--- src/rtl/hazard_forward_unit.sv ---
// rtl/hazard_forward_unit.sv - load-use stall, EX bubble insertion and EX operand forwarding selects
// Define HAZARD_STATS_EN to add the stall_cnt / fwd_cnt hazard counters.
module hazard_forward_unit #(
  parameter int REG_AW = 5,
  parameter int SEL_W  = 2
) (
  input  logic              clk,
  input  logic              rst,
  input  logic              id_valid,
  input  logic [REG_AW-1:0] id_rs1,
  input  logic [REG_AW-1:0] id_rs2,
  input  logic              id_use_rs1,
  input  logic              id_use_rs2,
  input  logic              id_we_bypass,
  input  logic              id_we_stall,
  input  logic [REG_AW-1:0] id_ws,
  input  logic              flush,
  output logic              stall,
  output logic [SEL_W-1:0]  fwd_a_sel,
  output logic [SEL_W-1:0]  fwd_b_sel,
  output logic              ex_bubble
`ifdef HAZARD_STATS_EN
  ,
  output logic [31:0]       stall_cnt,
  output logic [31:0]       fwd_cnt
`endif
);

  localparam logic [SEL_W-1:0] SEL_RF  = SEL_W'(0);
  localparam logic [SEL_W-1:0] SEL_MEM = SEL_W'(1);
  localparam logic [SEL_W-1:0] SEL_WB  = SEL_W'(2);

  logic              ex_valid, ex_we_bypass, ex_we_stall, ex_use_rs1, ex_use_rs2, ex_bub;
  logic [REG_AW-1:0] ex_ws, ex_rs1, ex_rs2;
  // we_stall only matters while the producer sits in EX, so MEM/WB do not carry it.
  logic              mem_valid, mem_we_bypass;
  logic [REG_AW-1:0] mem_ws;
  logic              wb_valid, wb_we_bypass;
  logic [REG_AW-1:0] wb_ws;
  logic              hz_a, hz_b;

  always_comb begin
    hz_a  = id_valid && id_use_rs1 && (id_rs1 != '0) && ex_valid && ex_we_stall && (ex_ws == id_rs1);
    hz_b  = id_valid && id_use_rs2 && (id_rs2 != '0) && ex_valid && ex_we_stall && (ex_ws == id_rs2);
    stall = (hz_a || hz_b) && !flush;
  end

  function automatic logic [SEL_W-1:0] pick_fwd(input logic use_r, input logic [REG_AW-1:0] rs);
    logic hit_mem, hit_wb;
    hit_mem = use_r && (rs != '0) && mem_valid && mem_we_bypass && (mem_ws == rs);
    hit_wb  = use_r && (rs != '0) && wb_valid && wb_we_bypass && (wb_ws == rs);
    if (hit_mem)     pick_fwd = SEL_MEM;
    else if (hit_wb) pick_fwd = SEL_WB;
    else             pick_fwd = SEL_RF;
  endfunction

  always_comb begin
    fwd_a_sel = pick_fwd(ex_use_rs1, ex_rs1);
    fwd_b_sel = pick_fwd(ex_use_rs2, ex_rs2);
    ex_bubble = ex_bub;
  end

  always_ff @(posedge clk) begin
    if (rst) begin
      ex_valid      <= 1'b0;
      ex_we_bypass  <= 1'b0;
      ex_we_stall   <= 1'b0;
      ex_use_rs1    <= 1'b0;
      ex_use_rs2    <= 1'b0;
      ex_bub        <= 1'b0;
      ex_ws         <= '0;
      ex_rs1        <= '0;
      ex_rs2        <= '0;
      mem_valid     <= 1'b0;
      mem_we_bypass <= 1'b0;
      mem_ws        <= '0;
      wb_valid      <= 1'b0;
      wb_we_bypass  <= 1'b0;
      wb_ws         <= '0;
    end else begin
      wb_valid      <= mem_valid;
      wb_we_bypass  <= mem_we_bypass;
      wb_ws         <= mem_ws;
      mem_valid     <= ex_valid;
      mem_we_bypass <= ex_we_bypass;
      mem_ws        <= ex_ws;
      if (flush || stall) begin
        // Bubble carries no operands or write, so it can neither forward nor be forwarded from.
        ex_valid     <= 1'b0;
        ex_we_bypass <= 1'b0;
        ex_we_stall  <= 1'b0;
        ex_use_rs1   <= 1'b0;
        ex_use_rs2   <= 1'b0;
        ex_bub       <= 1'b1;
        ex_ws        <= '0;
        ex_rs1       <= '0;
        ex_rs2       <= '0;
      end else begin
        ex_valid     <= id_valid;
        ex_we_bypass <= id_we_bypass;
        ex_we_stall  <= id_we_stall;
        ex_use_rs1   <= id_use_rs1;
        ex_use_rs2   <= id_use_rs2;
        ex_bub       <= 1'b0;
        ex_ws        <= id_ws;
        ex_rs1       <= id_rs1;
        ex_rs2       <= id_rs2;
      end
    end
  end

`ifdef HAZARD_STATS_EN
  always_ff @(posedge clk) begin
    if (rst) begin
      stall_cnt <= '0;
      fwd_cnt   <= '0;
    end else begin
      if (stall) stall_cnt <= stall_cnt + 32'd1;
      if ((fwd_a_sel != SEL_RF) || (fwd_b_sel != SEL_RF)) fwd_cnt <= fwd_cnt + 32'd1;
    end
  end
`endif

endmodule

--- config.mk ---
export PLATFORM = asap7
export DESIGN_NAME = hazard_forward_unit
export DESIGN_NICKNAME = d
export VERILOG_FILES = /design/src/rtl/hazard_forward_unit.sv
export SDC_FILE = /design/constraint.sdc
export NUM_CORES = 1
export LEC_CHECK = 0
export ABC_AREA = 1
export CORE_MARGIN = 1
export CORE_UTILIZATION = 48
export CORNER = TC
export CTS_CLUSTER_DIAMETER = 40
export CTS_CLUSTER_SIZE = 10
export DETAILED_ROUTE_END_ITERATION = 8
export DONT_BUFFER_PORTS = 1
export PLACE_DENSITY = 0.68
export SYNTH_ARGS = -nofsm -noshare
export SYNTH_HDL_FRONTEND = slang
export SYNTH_SLANG_ARGS = --single-unit
--- constraint.sdc ---
# times in ps, capacitances in fF
create_clock -name clk -period 255 [get_ports clk]
set_input_delay 12.75 -clock clk [delete_from_list [all_inputs] [get_ports clk]]
set_output_delay 12.75 -clock clk [all_outputs]
set_load 0.5 [all_outputs]
--- asap7_excerpts/config.mk ---
# Some lines of asap7/config.mk
# A value set with ?= is a default, which the design's own settings replace.
export DONT_USE_CELLS          = *x1p*_ASAP7* *xp*_ASAP7*
export DONT_USE_CELLS          += SDF* ICG*
export PLACE_DENSITY ?= 0.60
export MIN_ROUTING_LAYER       ?= M2
export MIN_CLK_ROUTING_LAYER   ?= M4
export MAX_ROUTING_LAYER       ?= M7
--- asap7_excerpts/tech.lef ---
# Some lines of asap7/lef/asap7_tech_1x_201209.lef
LAYER M2
  TYPE ROUTING ;
  DIRECTION HORIZONTAL ;
  WIDTH 0.018 ;
  PITCH 0.045 0.036 ;
END M2
LAYER M3
  TYPE ROUTING ;
  DIRECTION VERTICAL ;
  PITCH 0.036 ;
  WIDTH 0.018 ;
END M3
LAYER M4
  TYPE ROUTING ;
  DIRECTION HORIZONTAL ;
  PITCH 0.048 ;
  WIDTH 0.024 ;
END M4
LAYER M5
  TYPE ROUTING ;
  DIRECTION VERTICAL ;
  PITCH 0.048 ;
  WIDTH 0.024 ;
END M5
LAYER M6
  TYPE ROUTING ;
  DIRECTION HORIZONTAL ;
  PITCH 0.064 ;
  WIDTH 0.032 ;
END M6
LAYER M7
  TYPE ROUTING ;
  DIRECTION VERTICAL ;
  PITCH 0.064 ;
  WIDTH 0.032 ;
  TYPE ROUTING ;
  DIRECTION VERTICAL ;
END M7
# Some lines of asap7/lef/asap7sc7p5t_28_R_1x_220121a.lef
SITE asap7sc7p5t
  CLASS CORE ;
  SIZE 0.054 BY 0.270 ;
END asap7sc7p5t
--- asap7_excerpts/setRC.tcl ---
# Some lines of asap7/setRC.tcl
# kohm/um and fF/um, for estimates until the routed wires are extracted.
set_layer_rc -layer M2 -resistance 4.62311E-02 -capacitance 1.84542E-01
set_layer_rc -layer M3 -resistance 3.63251E-02 -capacitance 1.53955E-01
set_layer_rc -layer M4 -resistance 2.03083E-02 -capacitance 1.89434E-01
set_layer_rc -layer M5 -resistance 1.93005E-02 -capacitance 1.71593E-01
set_layer_rc -layer M6 -resistance 1.18619E-02 -capacitance 1.76146E-01
set_layer_rc -layer M7 -resistance 1.25311E-02 -capacitance 1.47030E-01
set_wire_rc -signal -resistance 3.23151E-02 -capacitance 1.73323E-01
set_wire_rc -clock -resistance 5.13971E-02 -capacitance 1.44549E-01
--- asap7_excerpts/cells.lib ---
/* Parts of the Liberty data used for synthesis and timing (excerpt, values as in the source). It
   holds, for a selection of cell families, the type with the most instances after synthesis of the
   first run. It also covers part of the worst setup path after synthesis of the first run. Some of
   that path's arcs have their delay table, in full. Units and nominal conditions, the same in each
   file, are given once. Everything else is left out. */
/* asap7/lib/NLDM/asap7sc7p5t_INVBUF_RVT_TT_nldm_220122.lib.gz */
library (asap7sc7p5t_INVBUF_RVT_TT_nldm_211120) {
  delay_model : table_lookup;
  capacitive_load_unit (1,ff);
  leakage_power_unit : "1pW";
  time_unit : "1ps";
  voltage_unit : "1V";
  nom_temperature : 25;
  nom_voltage : 0.7;
  operating_conditions (PVT_0P7V_25C) {
    process : 1;
    temperature : 25;
    voltage : 0.7;
  }
  cell (INVx1_ASAP7_75t_R) {
    area : 0.04374;
    leakage_power () {
      value : 51.1588;
    }
    pin (Y) {
      direction : output;
      function : "!A";
    }
    pin (A) {
      direction : input;
      capacitance : 0.619928;
    }
  }
}
/* asap7/lib/NLDM/asap7sc7p5t_SEQ_RVT_TT_nldm_220123.lib */
library (asap7sc7p5t_SEQ_RVT_TT_nldm_220123) {
  lu_table_template (delay_template_7x7) {
    variable_1 : input_net_transition;
    variable_2 : total_output_net_capacitance;
  }
  cell (DFFHQNx1_ASAP7_75t_R) {
    area : 0.2916;
    leakage_power () {
      value : 229.737;
    }
    pin (QN) {
      direction : output;
      function : "IQN";
      timing () {
        related_pin : "CLK";
        timing_sense : non_unate;
        timing_type : rising_edge;
        cell_fall (delay_template_7x7) {
          index_1 ("5, 10, 20, 40, 80, 160, 320");
          index_2 ("0.72, 1.44, 2.88, 5.76, 11.52, 23.04, 46.08");
          values ( \
            "45.3965, 50.6291, 58.9449, 71.3712, 92.0028, 130.155, 205.035", \
            "47.1353, 52.3665, 60.6831, 73.1098, 93.7363, 131.906, 206.78", \
            "50.4067, 55.6394, 63.9543, 76.3841, 97.0178, 135.181, 210.049", \
            "56.0443, 61.2689, 69.5821, 82.014, 102.663, 140.816, 215.688", \
            "63.7522, 69.0054, 77.3232, 89.7627, 110.403, 148.556, 223.446", \
            "74.2208, 79.4393, 87.7537, 100.194, 120.85, 159.017, 233.905", \
            "88.24, 93.4425, 101.744, 114.199, 134.848, 173.039, 247.907" \
          );
        }
      }
    }
    pin (CLK) {
      direction : input;
      capacitance : 0.474736;
    }
    pin (D) {
      direction : input;
      capacitance : 0.558822;
    }
    ff (IQN,IQNN) {
      clocked_on : "CLK";
      next_state : "!D";
    }
  }
}
/* asap7/lib/NLDM/asap7sc7p5t_SIMPLE_RVT_TT_nldm_211120.lib.gz */
library (asap7sc7p5t_SIMPLE_RVT_TT_nldm_211120) {
  lu_table_template (delay_template_7x7_x1) {
    variable_1 : input_net_transition;
    variable_2 : total_output_net_capacitance;
  }
  cell (NAND2x1_ASAP7_75t_R) {
    area : 0.08748;
    leakage_power () {
      value : 91.2355;
    }
    pin (Y) {
      direction : output;
      function : "(!A) + (!B)";
      timing () {
        related_pin : "A";
        timing_sense : negative_unate;
        timing_type : combinational;
        cell_rise (delay_template_7x7_x1) {
          index_1 ("5, 10, 20, 40, 80, 160, 320");
          index_2 ("0.72, 1.44, 2.88, 5.76, 11.52, 23.04, 46.08");
          values ( \
            "10.3771, 13.3413, 19.1228, 30.5845, 53.379, 98.8811, 189.833", \
            "12.0925, 15.154, 20.9162, 32.3863, 55.2153, 100.62, 191.583", \
            "15.7507, 18.7545, 24.5881, 36.0576, 58.8838, 104.254, 195.214", \
            "21.3315, 25.3203, 32.1452, 43.7216, 66.2966, 111.945, 202.613", \
            "29.1912, 34.8475, 43.9521, 58.3469, 81.6269, 126.7, 217.199", \
            "40.4332, 48.1528, 60.5689, 80.4883, 110.823, 157.212, 247.532", \
            "57.4361, 67.6185, 84.5849, 111.54, 153.242, 214.379, 309.309" \
          );
        }
      }
    }
    pin (A) {
      direction : input;
      capacitance : 0.990183;
    }
    pin (B) {
      direction : input;
      capacitance : 0.990331;
    }
  }
  cell (NOR2x1_ASAP7_75t_R) {
    area : 0.08748;
    leakage_power () {
      value : 82.0628;
    }
    pin (Y) {
      direction : output;
      function : "(!A * !B)";
    }
    pin (A) {
      direction : input;
      capacitance : 1.00136;
    }
    pin (B) {
      direction : input;
      capacitance : 1.01718;
    }
  }
  cell (NOR3x2_ASAP7_75t_R) {
    area : 0.2916;
    pin (Y) {
      direction : output;
      function : "(!A * !B * !C)";
      timing () {
        related_pin : "A";
        timing_sense : negative_unate;
        timing_type : combinational;
        cell_rise (delay_template_7x7_x1) {
          index_1 ("5, 10, 20, 40, 80, 160, 320");
          index_2 ("1.44, 2.88, 5.76, 11.52, 23.04, 46.08, 92.16");
          values ( \
            "9.39377, 12.4112, 18.2357, 29.7047, 52.5019, 98.0184, 188.975", \
            "10.735, 13.7365, 19.7072, 31.107, 53.8959, 99.4047, 190.357", \
            "13.273, 16.7221, 22.5964, 34.2082, 56.9931, 102.504, 193.557", \
            "16.3687, 20.843, 28.2476, 40.1291, 63.0134, 108.242, 199.234", \
            "20.2574, 26.3064, 35.9364, 51.3083, 75.4647, 120.87, 211.633", \
            "24.9381, 32.7144, 45.5261, 65.892, 97.5331, 146.521, 236.61", \
            "29.8462, 40.1287, 56.8195, 84.0302, 125.856, 189.299, 288.251" \
          );
        }
      }
    }
    pin (A) {
      direction : input;
      capacitance : 2.66285;
    }
    pin (B) {
      direction : input;
      capacitance : 2.60414;
    }
    pin (C) {
      direction : input;
      capacitance : 2.40228;
    }
  }
  cell (XOR2x2_ASAP7_75t_R) {
    area : 0.16038;
    leakage_power () {
      value : 239.295;
    }
    pin (Y) {
      direction : output;
      function : "(A * !B) + (!A * B)";
    }
    pin (A) {
      direction : input;
      capacitance : 0.920837;
    }
    pin (B) {
      direction : input;
      capacitance : 0.972031;
    }
  }
}
# == Cells and area after synthesis of the first run, for the excerpt's cell types ==
# synth_cells_by_type
lib_cell,count,total_area_um2
DFFHQNx1,35,10.206
INVx1,34,1.487
NOR2x1,26,2.274
NOR3x2,20,5.832
XOR2x2,12,1.925
NAND2x1,8,0.700
types not in the excerpt (23),55,7.465
all cells,190,29.889

# == Slew, load and delay along the worst setup path after synthesis of the first run ==
# No wires, ideal clock.
# synth_path_start
path_kind,register to register
launch_clk_at_ps,0.0
# synth_path_arcs
lib_cell,arc,edges,input_transition_ps,fanout,load_cap_fF,cell_delay_ps,t_out_ps
DFFHQNx1,CLK -> QN,rise -> fall,0.0,5,4.73,65.2,65.2
NOR2x1,A -> Y,fall -> rise,46.6,1,1.02,19.1,84.3
NOR2x1,B -> Y,rise -> fall,19.1,1,0.95,12.4,96.7
NAND2x1,A -> Y,fall -> rise,14.1,1,0.96,14.6,111.3
NOR2x1,A -> Y,rise -> fall,16.4,1,2.64,19.2,130.6
NAND3x2,A -> Y,fall -> rise,24.2,2,3.60,21.2,151.8
NAND3x2,A -> Y,rise -> fall,36.3,3,5.21,21.2,172.9
BUFx12f,A -> Y,fall -> fall,27.5,10,26.55,31.3,204.2
NOR3x2,A -> Y,fall -> rise,22.0,1,0.56,11.4,215.7
# synth_path_end
arrival_ps,215.7
t_required_ps,233.6
path_slack_ps,18.0

==> metrics.cfg, run 1 <==
[run_status]
status = complete, no violations

[clock_network]
ctsRootBufferMaster = BUFx2
cts_buffers = 5
cts.path.max_buffers = 2
cts_tree = done
cts_max_level = 2
insertion_delay_ps = 53
clock_sinks = 35
clk_pin_slew_worst_paths_ps = 33

[global_route]
grt_pass1_vias = 1878
grt_pass1_wl_um = 805
grt_max_degree = 30
overflow = 0
grt.total_usage = 0.0657

[placed_design]
dp_hpwl_um = 340
gp_congestion = 0.543
port_buffers = 0
dp_cells = 243
pre_cts_ws_ps = -3.85

[setup_path]
r2r-start = ex_ws[4]
cp.arrival_ps = 294
reg2reg_slack_ps = 3
r2r-end = ex_bubble
path_class = flop to flop
crit_fanout = 3
cp-start-kind = flop
setup.worst_path.end = ex_bubble
cp-end-kind = flop
worstRegToRegCells = 8
crit_start = ex_ws[4]
worstPathRequired_ps = 297

[routing]
vias = 1788
wl_m4_um = 35
viasPerCell = 5.15
drtIter0Drc = 25
wire_per_inst_um = 1.40
drt-pass1-iter-count = 4
dr_wl_m3_um = 268
drc_errors = 0
wl_um = 486
wl_m2_um = 160
ant_nets = 0

[logic_synthesis]
syn-num-nets = 213
synthTopCellsByCount = DFFHQNx1, INVx1, NOR2x1
synth_comb_area_leader = simple AND/OR/NAND/NOR gates
synth_flop_cell = DFFHQNx1
synth.avg_cell_area_um2 = 0.157
yosys_warnings = 1
ys_seq_elements = 35
synth_xor_area_frac = 0.113
synth_compound_area_frac = 0.0380
ys_async_sr_fraction = 0
yosysSeqAreaShare = 0.341
ys_top_cells_by_area = DFFHQNx1, NOR3x2, NOR2x1
yosys.area_share.adder = 0
synth_top_area_frac = 0.341
synth_most_common_cell = DFFHQNx1
synthDistinctLibCells = 29
syn_inst = 190
yosys.area.top_type = DFFHQNx1
synth_area_um2 = 29.9
synth_simple_gate_area_frac = 0.423

[finish]
utilization = 0.667
diodes = 0
nNetsFinal = 313
syn_to_final_growth_pct = 32.1
final_cells = 347
drive_gt1_frac = 0.584

[power]
power_density_nw_per_um2 = 8780
leakage_nw = 32.3
irDropWorstVdd_uv = 2730

[sta]
worstMarginPinSlew_ps = 94.3
hold_viol_final = 0
fin_crit_sh = 0.987
slew_headroom = 0.705
setup_viol = 0
fin_skew_ps = 4.57
rsz0062_at_grt = true
fmaxAchievable_mhz = 3970
slew_violations = 0
finalCriticalPeriod_ps = 252
layout_setup_ws_ps = 3.23

[floorplan]
dieHeight_um = 9.89
fp.dieArea_um2 = 97.8
coreArea_um2 = 59.2
num_io_pins = 29
start_util = 0.505
die_w_um = 9.89
rows = 28

[job]
drv_cap = 0

[worst_hold_path]
hp-class = primary input to flop

==> kinds of logic after synthesis <==
| kind of cell | after synthesis |
|---|---|
| compound gates | 9 |
| buf+inv | 42 |
| simple gates | 83 |
| xor+xnor | 21 |
| flops | 35 |
==> report_power, final <==
group          internal (W)  total [W]  switching, W
combinational     0.0000392  0.0000735     0.0000342
clock             0.0000450   0.000101     0.0000557
sequential         0.000167   0.000172    0.00000585
total              0.000251   0.000347     0.0000958
==> critical path: stages (launching register included) <==
cell and delay [ps]:
DFFHQNx2 72, BUFx3 25, AOI22x1 15, NAND2x1 13, NOR2x1 21, NAND3x2 16, NAND3x2 29, BUFx3 29
AND2x2 21
==> worst min-delay path by stage <==
stage,start,to,slack [ps],cells past startpoint
2_1_floorplan,id_rs1[2],ex_rs1[2],22,2
3_3_place_gp,rst,mem_we_bypass,15,1
3_5_place_dp,rst,wb_we_bypass,15,1
4_1_cts,flush,ex_ws[3],0.1,4
5_1_grt,id_rs1[4],ex_rs1[4],3,4
6_report,id_rs1[4],ex_rs1[4],3,4
==> stage by stage <==
stage	TNS (ps)	cell area, um2	hold WS [ps]	power [W]
finish	0	39.5	3.10	0.000347
global route	-16.3	39.5	3.48	0.000355
CTS	0	38.6	0.140	0.000344
detailed placement	-32.4	31.0	14.9	0.000223
global placement	0	31.0	14.7	0.000223
floorplan	0	29.9	21.7	0.000228
==> metal layers <==
layer | part of all wire | up-vias | global-route usage
M7 | 0 | - | 0
M1 | - | 762 | -
M6 | 0 | 0 | 0
M5 | 0.045 | 0 | 0.0258
M3 | 0.55 | 64 | 0.145
M4 | 0.072 | 16 | 0.0281
M2 | 0.33 | 946 | 0.120
==> registers in the layout, indices dropped and copies added (netlist names), 5 cells and up <==
register,count
mem_ws,5
ex_rs1,5
ex_rs2,5
ex_ws,5
wb_ws,5
==> cell type report <==
type                            count  area (um2)
Clock buffer                        7       0.685
Sequential cell                    35        10.2
Timing Repair Buffer              100        8.02
Fill cell                         241        19.7
Tap cell                           56        1.63
Multi-Input combinational cell    113        17.3
Inverter                           35        1.56
Clock inverter                      1      0.0729
==> cells in the final DEF, fill, tap and decap left out, types with 3 or more instances in the layout <==
| cell type | netlist | routed |
|---|---|---|
| AND4x1 | 3 | 3 |
| DFFHQNx1 | 35 | 33 |
| XNOR2x2 | 9 | 9 |
| NOR2x2 | 4 | 4 |
| NAND2x1 | 8 | 8 |
| OR3x1 | 4 | 4 |
| AND2x2 | 5 | 5 |
| NOR3x2 | 20 | 20 |
| INVx1 | 34 | 33 |
| BUFx2 | 3 | 93 |
| XOR2x2 | 12 | 12 |
| NOR2x1 | 26 | 26 |
| BUFx3 | 1 | 7 |
| NAND3x2 | 3 | 4 |
==> what timing repair did <==
item                       4_1_cts  5_1_grt
hold endpoints to repair        35        1
setup endpoints to repair       15       22
pin swaps                        0        6
hold buffers                    88        1
setup buffers                    3        4
(Power assumes the default switching activity.)
==> run 2: changes to the inputs <==
--- a/config.mk
+++ b/config.mk
@@ -7,13 +7,13 @@
 export LEC_CHECK = 0
 export ABC_AREA = 1
 export CORE_MARGIN = 1
-export CORE_UTILIZATION = 48
+export CORE_UTILIZATION = 30
 export CORNER = TC
 export CTS_CLUSTER_DIAMETER = 40
 export CTS_CLUSTER_SIZE = 10
 export DETAILED_ROUTE_END_ITERATION = 8
 export DONT_BUFFER_PORTS = 1
-export PLACE_DENSITY = 0.68
+export PLACE_DENSITY = 0.49
 export SYNTH_ARGS = -nofsm -noshare
 export SYNTH_HDL_FRONTEND = slang
 export SYNTH_SLANG_ARGS = --single-unit
==> metrics.cfg, run 2 (synthesis gave the netlist of run 1 again) <==
[setup_path]
cp.arrival_ps = 302  ; was 294 ps
cpPeakStageDelay_ps = 76  ; was 72 ps
crit_path_cell_trace = NOR2x1 -> NOR2x1 -> NAND2x1 -> NOR2x1 -> NAND3x2 -> BUFx6f -> NAND3x2 -> BUFx4f -> AND2x2  ; was BUFx3 -> AOI22x1 -> NAND2x1 -> NOR2x1 -> NAND3x2 -> NAND3x2 -> BUFx3 -> AND2x2
path_delay_family = simple AND/OR/NAND/NOR gates  ; unchanged
reg2reg_slack_ps = -5  ; was 3 ps
cp-start-kind = flop  ; unchanged
cp-end-kind = flop  ; unchanged
r2r-end = ex_bubble  ; unchanged
crit_path_top_delay_cell = DFFHQNx1  ; was DFFHQNx2
crit_buf_inv = 2  ; unchanged
r2r-start = ex_ws[4]  ; unchanged
worstPathRequired_ps = 297  ; about the same
crit_fanout = 5  ; was 3
crit_top_cell = NOR2x1
worstRegToRegCells = 9  ; was 8
path_class = flop to flop  ; unchanged
cp.depth = 9  ; was 8

[routing]
wire_per_inst_um = 1.44  ; was 1.40 um
drt-pass1-iter-count = 3  ; was 4
drc_errors = 0  ; unchanged
viasPerCell = 4.86  ; was 5.15
vias = 1666  ; was 1788
wl_m4_um = 38  ; was 35 um
wl_m2_um = 199  ; was 160 um
ant_nets = 0  ; unchanged
drtIter0Drc = 17  ; was 25
dr_wl_m3_um = 237  ; was 268 um
wl_um = 493  ; was 486 um

[finish]
drive_gt1_frac = 0.550  ; was 0.584
diodes = 0  ; unchanged
fill_cells = 471  ; was 241
syn_to_final_growth_pct = 29.3  ; was 32.1%
nNetsFinal = 293  ; was 313
final_cell_mix = BUFx2, INVx1, DFFHQNx1  ; unchanged
mostFrequentLayoutCell = BUFx2  ; unchanged
final_cells = 343  ; was 347

[clock_network]
cts_tree = done  ; unchanged
insertion_delay_ps = 52  ; was 53 ps
cts.path.max_buffers = 2  ; unchanged
clock_sinks = 35  ; unchanged
clk_pin_slew_worst_paths_ps = 34  ; was 33 ps
ctsRootBufferMaster = BUFx2  ; unchanged
cts_max_level = 2  ; unchanged
cts_buffers = 5  ; unchanged

[global_route]
grt_pass1_wl_um = 823  ; was 805 um
use_m3 = 0.0862  ; was 0.145
grt.total_usage = 0.0450  ; was 0.0657
grt_pass1_vias = 1711  ; was 1878
overflow = 0  ; unchanged
busiest_layer = M2  ; was M3
use_m4 = 0.0214  ; was 0.0281
grt_max_degree = 36  ; was 30
m2_usage = 0.0989  ; was 0.120

[placed_design]
port_buffers = 0  ; unchanged
pre_cts_ws_ps = -1.84  ; was -3.85 ps
gp_congestion = 0.527  ; was 0.543
dp_hpwl_um = 374  ; was 340 um
dp_cells = 265  ; was 243

[floorplan]
start_util = 0.309  ; was 0.505
dieHeight_um = 12.0  ; was 9.89 um
rows = 36  ; was 28
num_io_pins = 29  ; unchanged
coreArea_um2 = 96.6  ; was 59.2 um2
die_w_um = 12.0  ; was 9.89 um
fp.dieArea_um2 = 144  ; was 97.8 um2

[sta]
hold_viol_final = 0  ; unchanged
whs_ps = 2.27  ; was 3.10 ps
setup_viol = 15  ; was 0
slew_violations = 0  ; unchanged
layout_setup_ws_ps = -4.97  ; was 3.23 ps
tns_ps = -41.1  ; was 0 ps
rsz0062_at_grt = true  ; unchanged
fin_skew_ps = 3.87  ; was 4.57 ps
fin_crit_sh = 1.02  ; was 0.987
worstMarginPinSlew_ps = 127  ; was 94.3 ps
slew_headroom = 0.604  ; was 0.705
fmaxAchievable_mhz = 3850  ; was 3970 MHz
finalCriticalPeriod_ps = 260  ; was 252 ps

[power]
irDropWorstVdd_uv = 3550  ; was 2730 uV
leakage_nw = 30.5  ; was 32.3 nW
power_density_nw_per_um2 = 9800  ; was 8780 nW/um2

[worst_hold_path]
hold_path_end = ex_rs1[4]  ; unchanged
hp-class = primary input to flop  ; unchanged
hold_depth = 4  ; unchanged
hp-start = id_rs1[4]  ; unchanged

[job]
drv_cap = 0  ; unchanged

[run_status]
violations = negative setup slack
status = finished with violations  ; was complete, no violations

==> run 2: power by group <==
group / switching (W) / total [W] / internal (W)
combinational: 0.0000333 / 0.0000709 / 0.0000376
clock: 0.0000566 / 0.000136 / 0.0000789
sequential: 0.00000577 / 0.000172 / 0.000167
==> run 2: per-layer routing <==
| metal | up-vias | part of all wire |
|---|---|---|
| M7 | - | 0 |
| M6 | 0 | 0 |
| M5 | 0 | 0.032 |
| M4 | 17 | 0.077 |
| M3 | 60 | 0.48 |
| M2 | 865 | 0.40 |
| M1 | 724 | - |
==> run 2: worst max path at each step <==
stage / startpoint / to / slack [ps]
2_1_floorplan: ex_ws[4] / ex_rs1[0] / 18
3_3_place_gp: ex_ws[2] / ex_rs1[1] / -3
3_5_place_dp: ex_ws[2] / ex_we_bypass / -2
4_1_cts: ex_ws[2] / stall / -13
5_1_grt: ex_valid / stall / -14
6_report: ex_ws[4] / ex_bubble / -5
==> run 2: metrics by stage <==
step                      power (W)   util  instance area (um2)
after CTS                  0.000379  0.394                 38.0
after floorplan            0.000228      -                 29.9
after global routing       0.000389  0.400                 38.7
after detailed placement   0.000225  0.331                 31.9
final                      0.000379  0.400                 38.7
after global placement     0.000225  0.331                 31.9
==> run 2: worst register-to-register path: stages, from the launching register on <==
cell and delay, ps:
DFFHQNx1 76, NOR2x1 22, NOR2x1 16, NAND2x1 11
NOR2x1 20, NAND3x2 14, BUFx6f 20, NAND3x2 19
BUFx4f 30, AND2x2 22
==> run 2: layout make-up <==
cell class / instances / area (um2) / area share
tap: 72 / 2.10 / 0.0543
clock buffer: 8 / 1.08 / 0.0279
sequential: 35 / 10.2 / 0.265
inverter: 35 / 1.56 / 0.0404
multi-input combinational: 113 / 17.2 / 0.444
timing repair buffer: 80 / 6.52 / 0.169
==> run 2: repair_timing <==
item / in CTS / in global routing
setup buffers: 4 / 6
setup endpoints to repair: 12 / 24
hold endpoints to repair: 35 / 0
pin swaps: 6 / 7
gates cloned: 0 / 0
hold buffers: 60 / 0
==> run 3: changes to the inputs <==
--- a/config.mk
+++ b/config.mk
@@ -13,6 +13,7 @@
 export CTS_CLUSTER_SIZE = 10
 export DETAILED_ROUTE_END_ITERATION = 8
 export DONT_BUFFER_PORTS = 1
+export HOLD_SLACK_MARGIN = 3.0
 export PLACE_DENSITY = 0.49
 export SYNTH_ARGS = -nofsm -noshare
 export SYNTH_HDL_FRONTEND = slang
==> constraint.sdc (replaced) <==
# times in ps, capacitances in fF
create_clock -name clk -period 270 [get_ports clk]
set_input_delay 13.5 -clock clk [delete_from_list [all_inputs] [get_ports clk]]
set_output_delay 13.5 -clock clk [all_outputs]
set_load 0.5 [all_outputs]
==> metrics.cfg, run 3 (synthesis gave the netlist of run 1 again) <==
[global_route]
grt.total_usage = 0.0440  ; was 0.0450
use_m3 = 0.0862  ; unchanged
grt_pass1_vias = 1727  ; was 1711
grt_pass1_wl_um = 802  ; was 823 um
use_m4 = 0.0204  ; was 0.0214
grt_max_degree = 36  ; unchanged
m2_usage = 0.0933  ; was 0.0989
busiest_layer = M2  ; unchanged
overflow = 0  ; unchanged

[power]
irDropWorstVdd_uv = 2010  ; was 3550 uV
pwr-share-clk = 0.295  ; was 0.358
p_comb_frac = 0.198  ; was 0.187
power_density_nw_per_um2 = 8620  ; was 9800 nW/um2
p_switching_w = 0.0000930  ; was 0.0000957 W
seqPwrFrac = 0.507  ; was 0.455
p_sw_frac = 0.289  ; was 0.253
finalPower_w = 0.000322  ; was 0.000379 W
leakage_nw = 28.0  ; was 30.5 nW
internal-power_w = 0.000229  ; was 0.000283 W

[sta]
fin_skew_ps = 4.61  ; was 3.87 ps
slew_violations = 0  ; unchanged
fmaxAchievable_mhz = 3820  ; was 3850 MHz
fin_crit_sh = 0.970  ; was 1.02
slew_headroom = 0.663  ; was 0.604
setup_viol = 0  ; was 15
finalCriticalPeriod_ps = 262  ; was 260 ps
worstMarginPinSlew_ps = 108  ; was 127 ps
hold_viol_final = 0  ; unchanged

[placed_design]
dpl_cell_area_um2 = 31.5  ; was 31.9 um2
dp_cells = 259  ; was 265
port_buffers = 0  ; unchanged
gp_congestion = 0.520  ; was 0.527
dp_hpwl_um = 370  ; was 374 um

[setup_path]
path_class = flop to flop  ; unchanged
worstRegToRegCells = 9  ; unchanged
crit_top_cell = NOR2x1  ; unchanged
cp-start-kind = flop  ; unchanged
crit_path_top_delay_cell = DFFHQNx2  ; was DFFHQNx1
crit_fanout = 6  ; was 5
cpPeakStageDelay_ps = 81  ; was 76 ps
worstPathRequired_ps = 313  ; was 297 ps
cp.arrival_ps = 305  ; was 302 ps
crit_path_cell_trace = NOR2x1 -> NOR2x1 -> NAND2x1 -> NOR2x1 -> NAND3x2 -> NAND3x2 -> BUFx6f -> NOR3x2 -> BUFx2  ; was NOR2x1 -> NOR2x1 -> NAND2x1 -> NOR2x1 -> NAND3x2 -> BUFx6f -> NAND3x2 -> BUFx4f -> AND2x2
cp-end-kind = flop  ; unchanged

[clock_network]
cts_buffers = 5  ; unchanged
cts_tree = done  ; unchanged
clock_sinks = 35  ; unchanged
cts_max_level = 2  ; unchanged
clk_pin_slew_worst_paths_ps = 36  ; was 34 ps
insertion_delay_ps = 54  ; was 52 ps
ctsRootBufferMaster = BUFx2  ; unchanged
cts.path.max_buffers = 2  ; unchanged

[routing]
viasPerCell = 4.89  ; was 4.86
wire_per_inst_um = 1.45  ; was 1.44 um
ant_nets = 0  ; unchanged
drtIter0Drc = 24  ; was 17
vias = 1634  ; was 1666
wl_um = 484  ; was 493 um
drt-pass1-iter-count = 3  ; unchanged
drc_errors = 0  ; unchanged

[floorplan]
num_io_pins = 29  ; unchanged
start_util = 0.309  ; unchanged
coreArea_um2 = 96.6  ; unchanged
dieHeight_um = 12.0  ; unchanged
die_w_um = 12.0  ; unchanged
rows = 36  ; unchanged
fp.dieArea_um2 = 144  ; unchanged

[run_status]
status = complete, no violations  ; was finished with violations

[finish]
design_area_um2 = 37.3  ; was 38.7 um2
syn_to_final_growth_pct = 24.9  ; was 29.3%
mostFrequentLayoutCell = BUFx2  ; unchanged
nNetsFinal = 284  ; was 293
utilization = 0.386  ; was 0.400
final_cells = 334  ; was 343
drive_gt1_frac = 0.534  ; was 0.550
diodes = 0  ; unchanged
final_cell_mix = BUFx2, INVx1, DFFHQNx1  ; unchanged

[job]
drv_cap = 0  ; unchanged

[worst_hold_path]
hold_depth = 5  ; was 4
hp-class = primary input to flop  ; unchanged

-- run 3: changes by cell type in the layout (fill, tap and decap cells not counted) --
cell,previous run,this run
BUFx12f,1,0
BUFx2,65,66
BUFx24,1,0
BUFx3,16,7
BUFx4f,2,0
BUFx6f,1,2
INVx3,0,1
INVx5,0,1
-- run 3: what timing repair did --
| item | in CTS | in global routing |
|---|---|---|
| hold buffers | 62 | 0 |
| setup endpoints to repair | 0 | 16 |
| hold endpoints to repair | 35 | 0 |
| setup buffers | 0 | 5 |
-- run 3: power groups by stage --
stage	logic [W]	registers, W	clock network, W
after floorplan	0.0000471	0.000169	0
after global placement	0.0000412	0.000170	0
after detailed placement	0.0000412	0.000170	0
after CTS	0.0000632	0.000163	0.0000960
after global routing	0.0000670	0.000163	0.000101
final	0.0000638	0.000163	0.0000948
-- run 3: final timing paths --
path,slack [ps],endpoint,startpoint
setup / recovery,8,ex_ws[3],ex_ws[2]
hold / removal,9,ex_ws[2],id_ws[2]
setup reg to reg,8,ex_ws[3],ex_ws[2]
hold reg to reg,48,mem_we_bypass,ex_we_bypass
-- run 3: final cells by class --
| class | count | area [um2] |
|---|---|---|
| Clock buffer | 6 | 0.569 |
| Clock inverter | 2 | 0.175 |
| Fill cell | 467 | 59.3 |
| Inverter | 35 | 1.56 |
| Multi-Input combinational cell | 113 | 17.2 |
| Sequential cell | 35 | 10.2 |
| Tap cell | 72 | 2.10 |
| Timing Repair Buffer | 71 | 5.53 |
-- run 3: worst max-delay path: cells and delay by family, from the launching register on --
| kind | cells | cell delay [ps] |
|---|---|---|
| and+or+nand+nor | 7 | 118 |
| buffers and inverters | 2 | 49 |
| DFF | 1 | 81 |
-- run 3: metrics by stage --
step	setup TNS, ps	worst slack, ps	hold WS, ps
floorplan	0	33.0	22.4
global placement	0	13.3	17.7
detailed placement	0	13.4	17.8
CTS	0	4.16	8.78
global route	-0.242	-0.242	7.80
finish	0	8.18	9.01
-- run 3: routing by layer --
metal	wire length (um)	vias up
M7	0	-
M6	0	0
M5	16	0
M4	39	15
M3	239	63
M2	189	852
M1	-	704
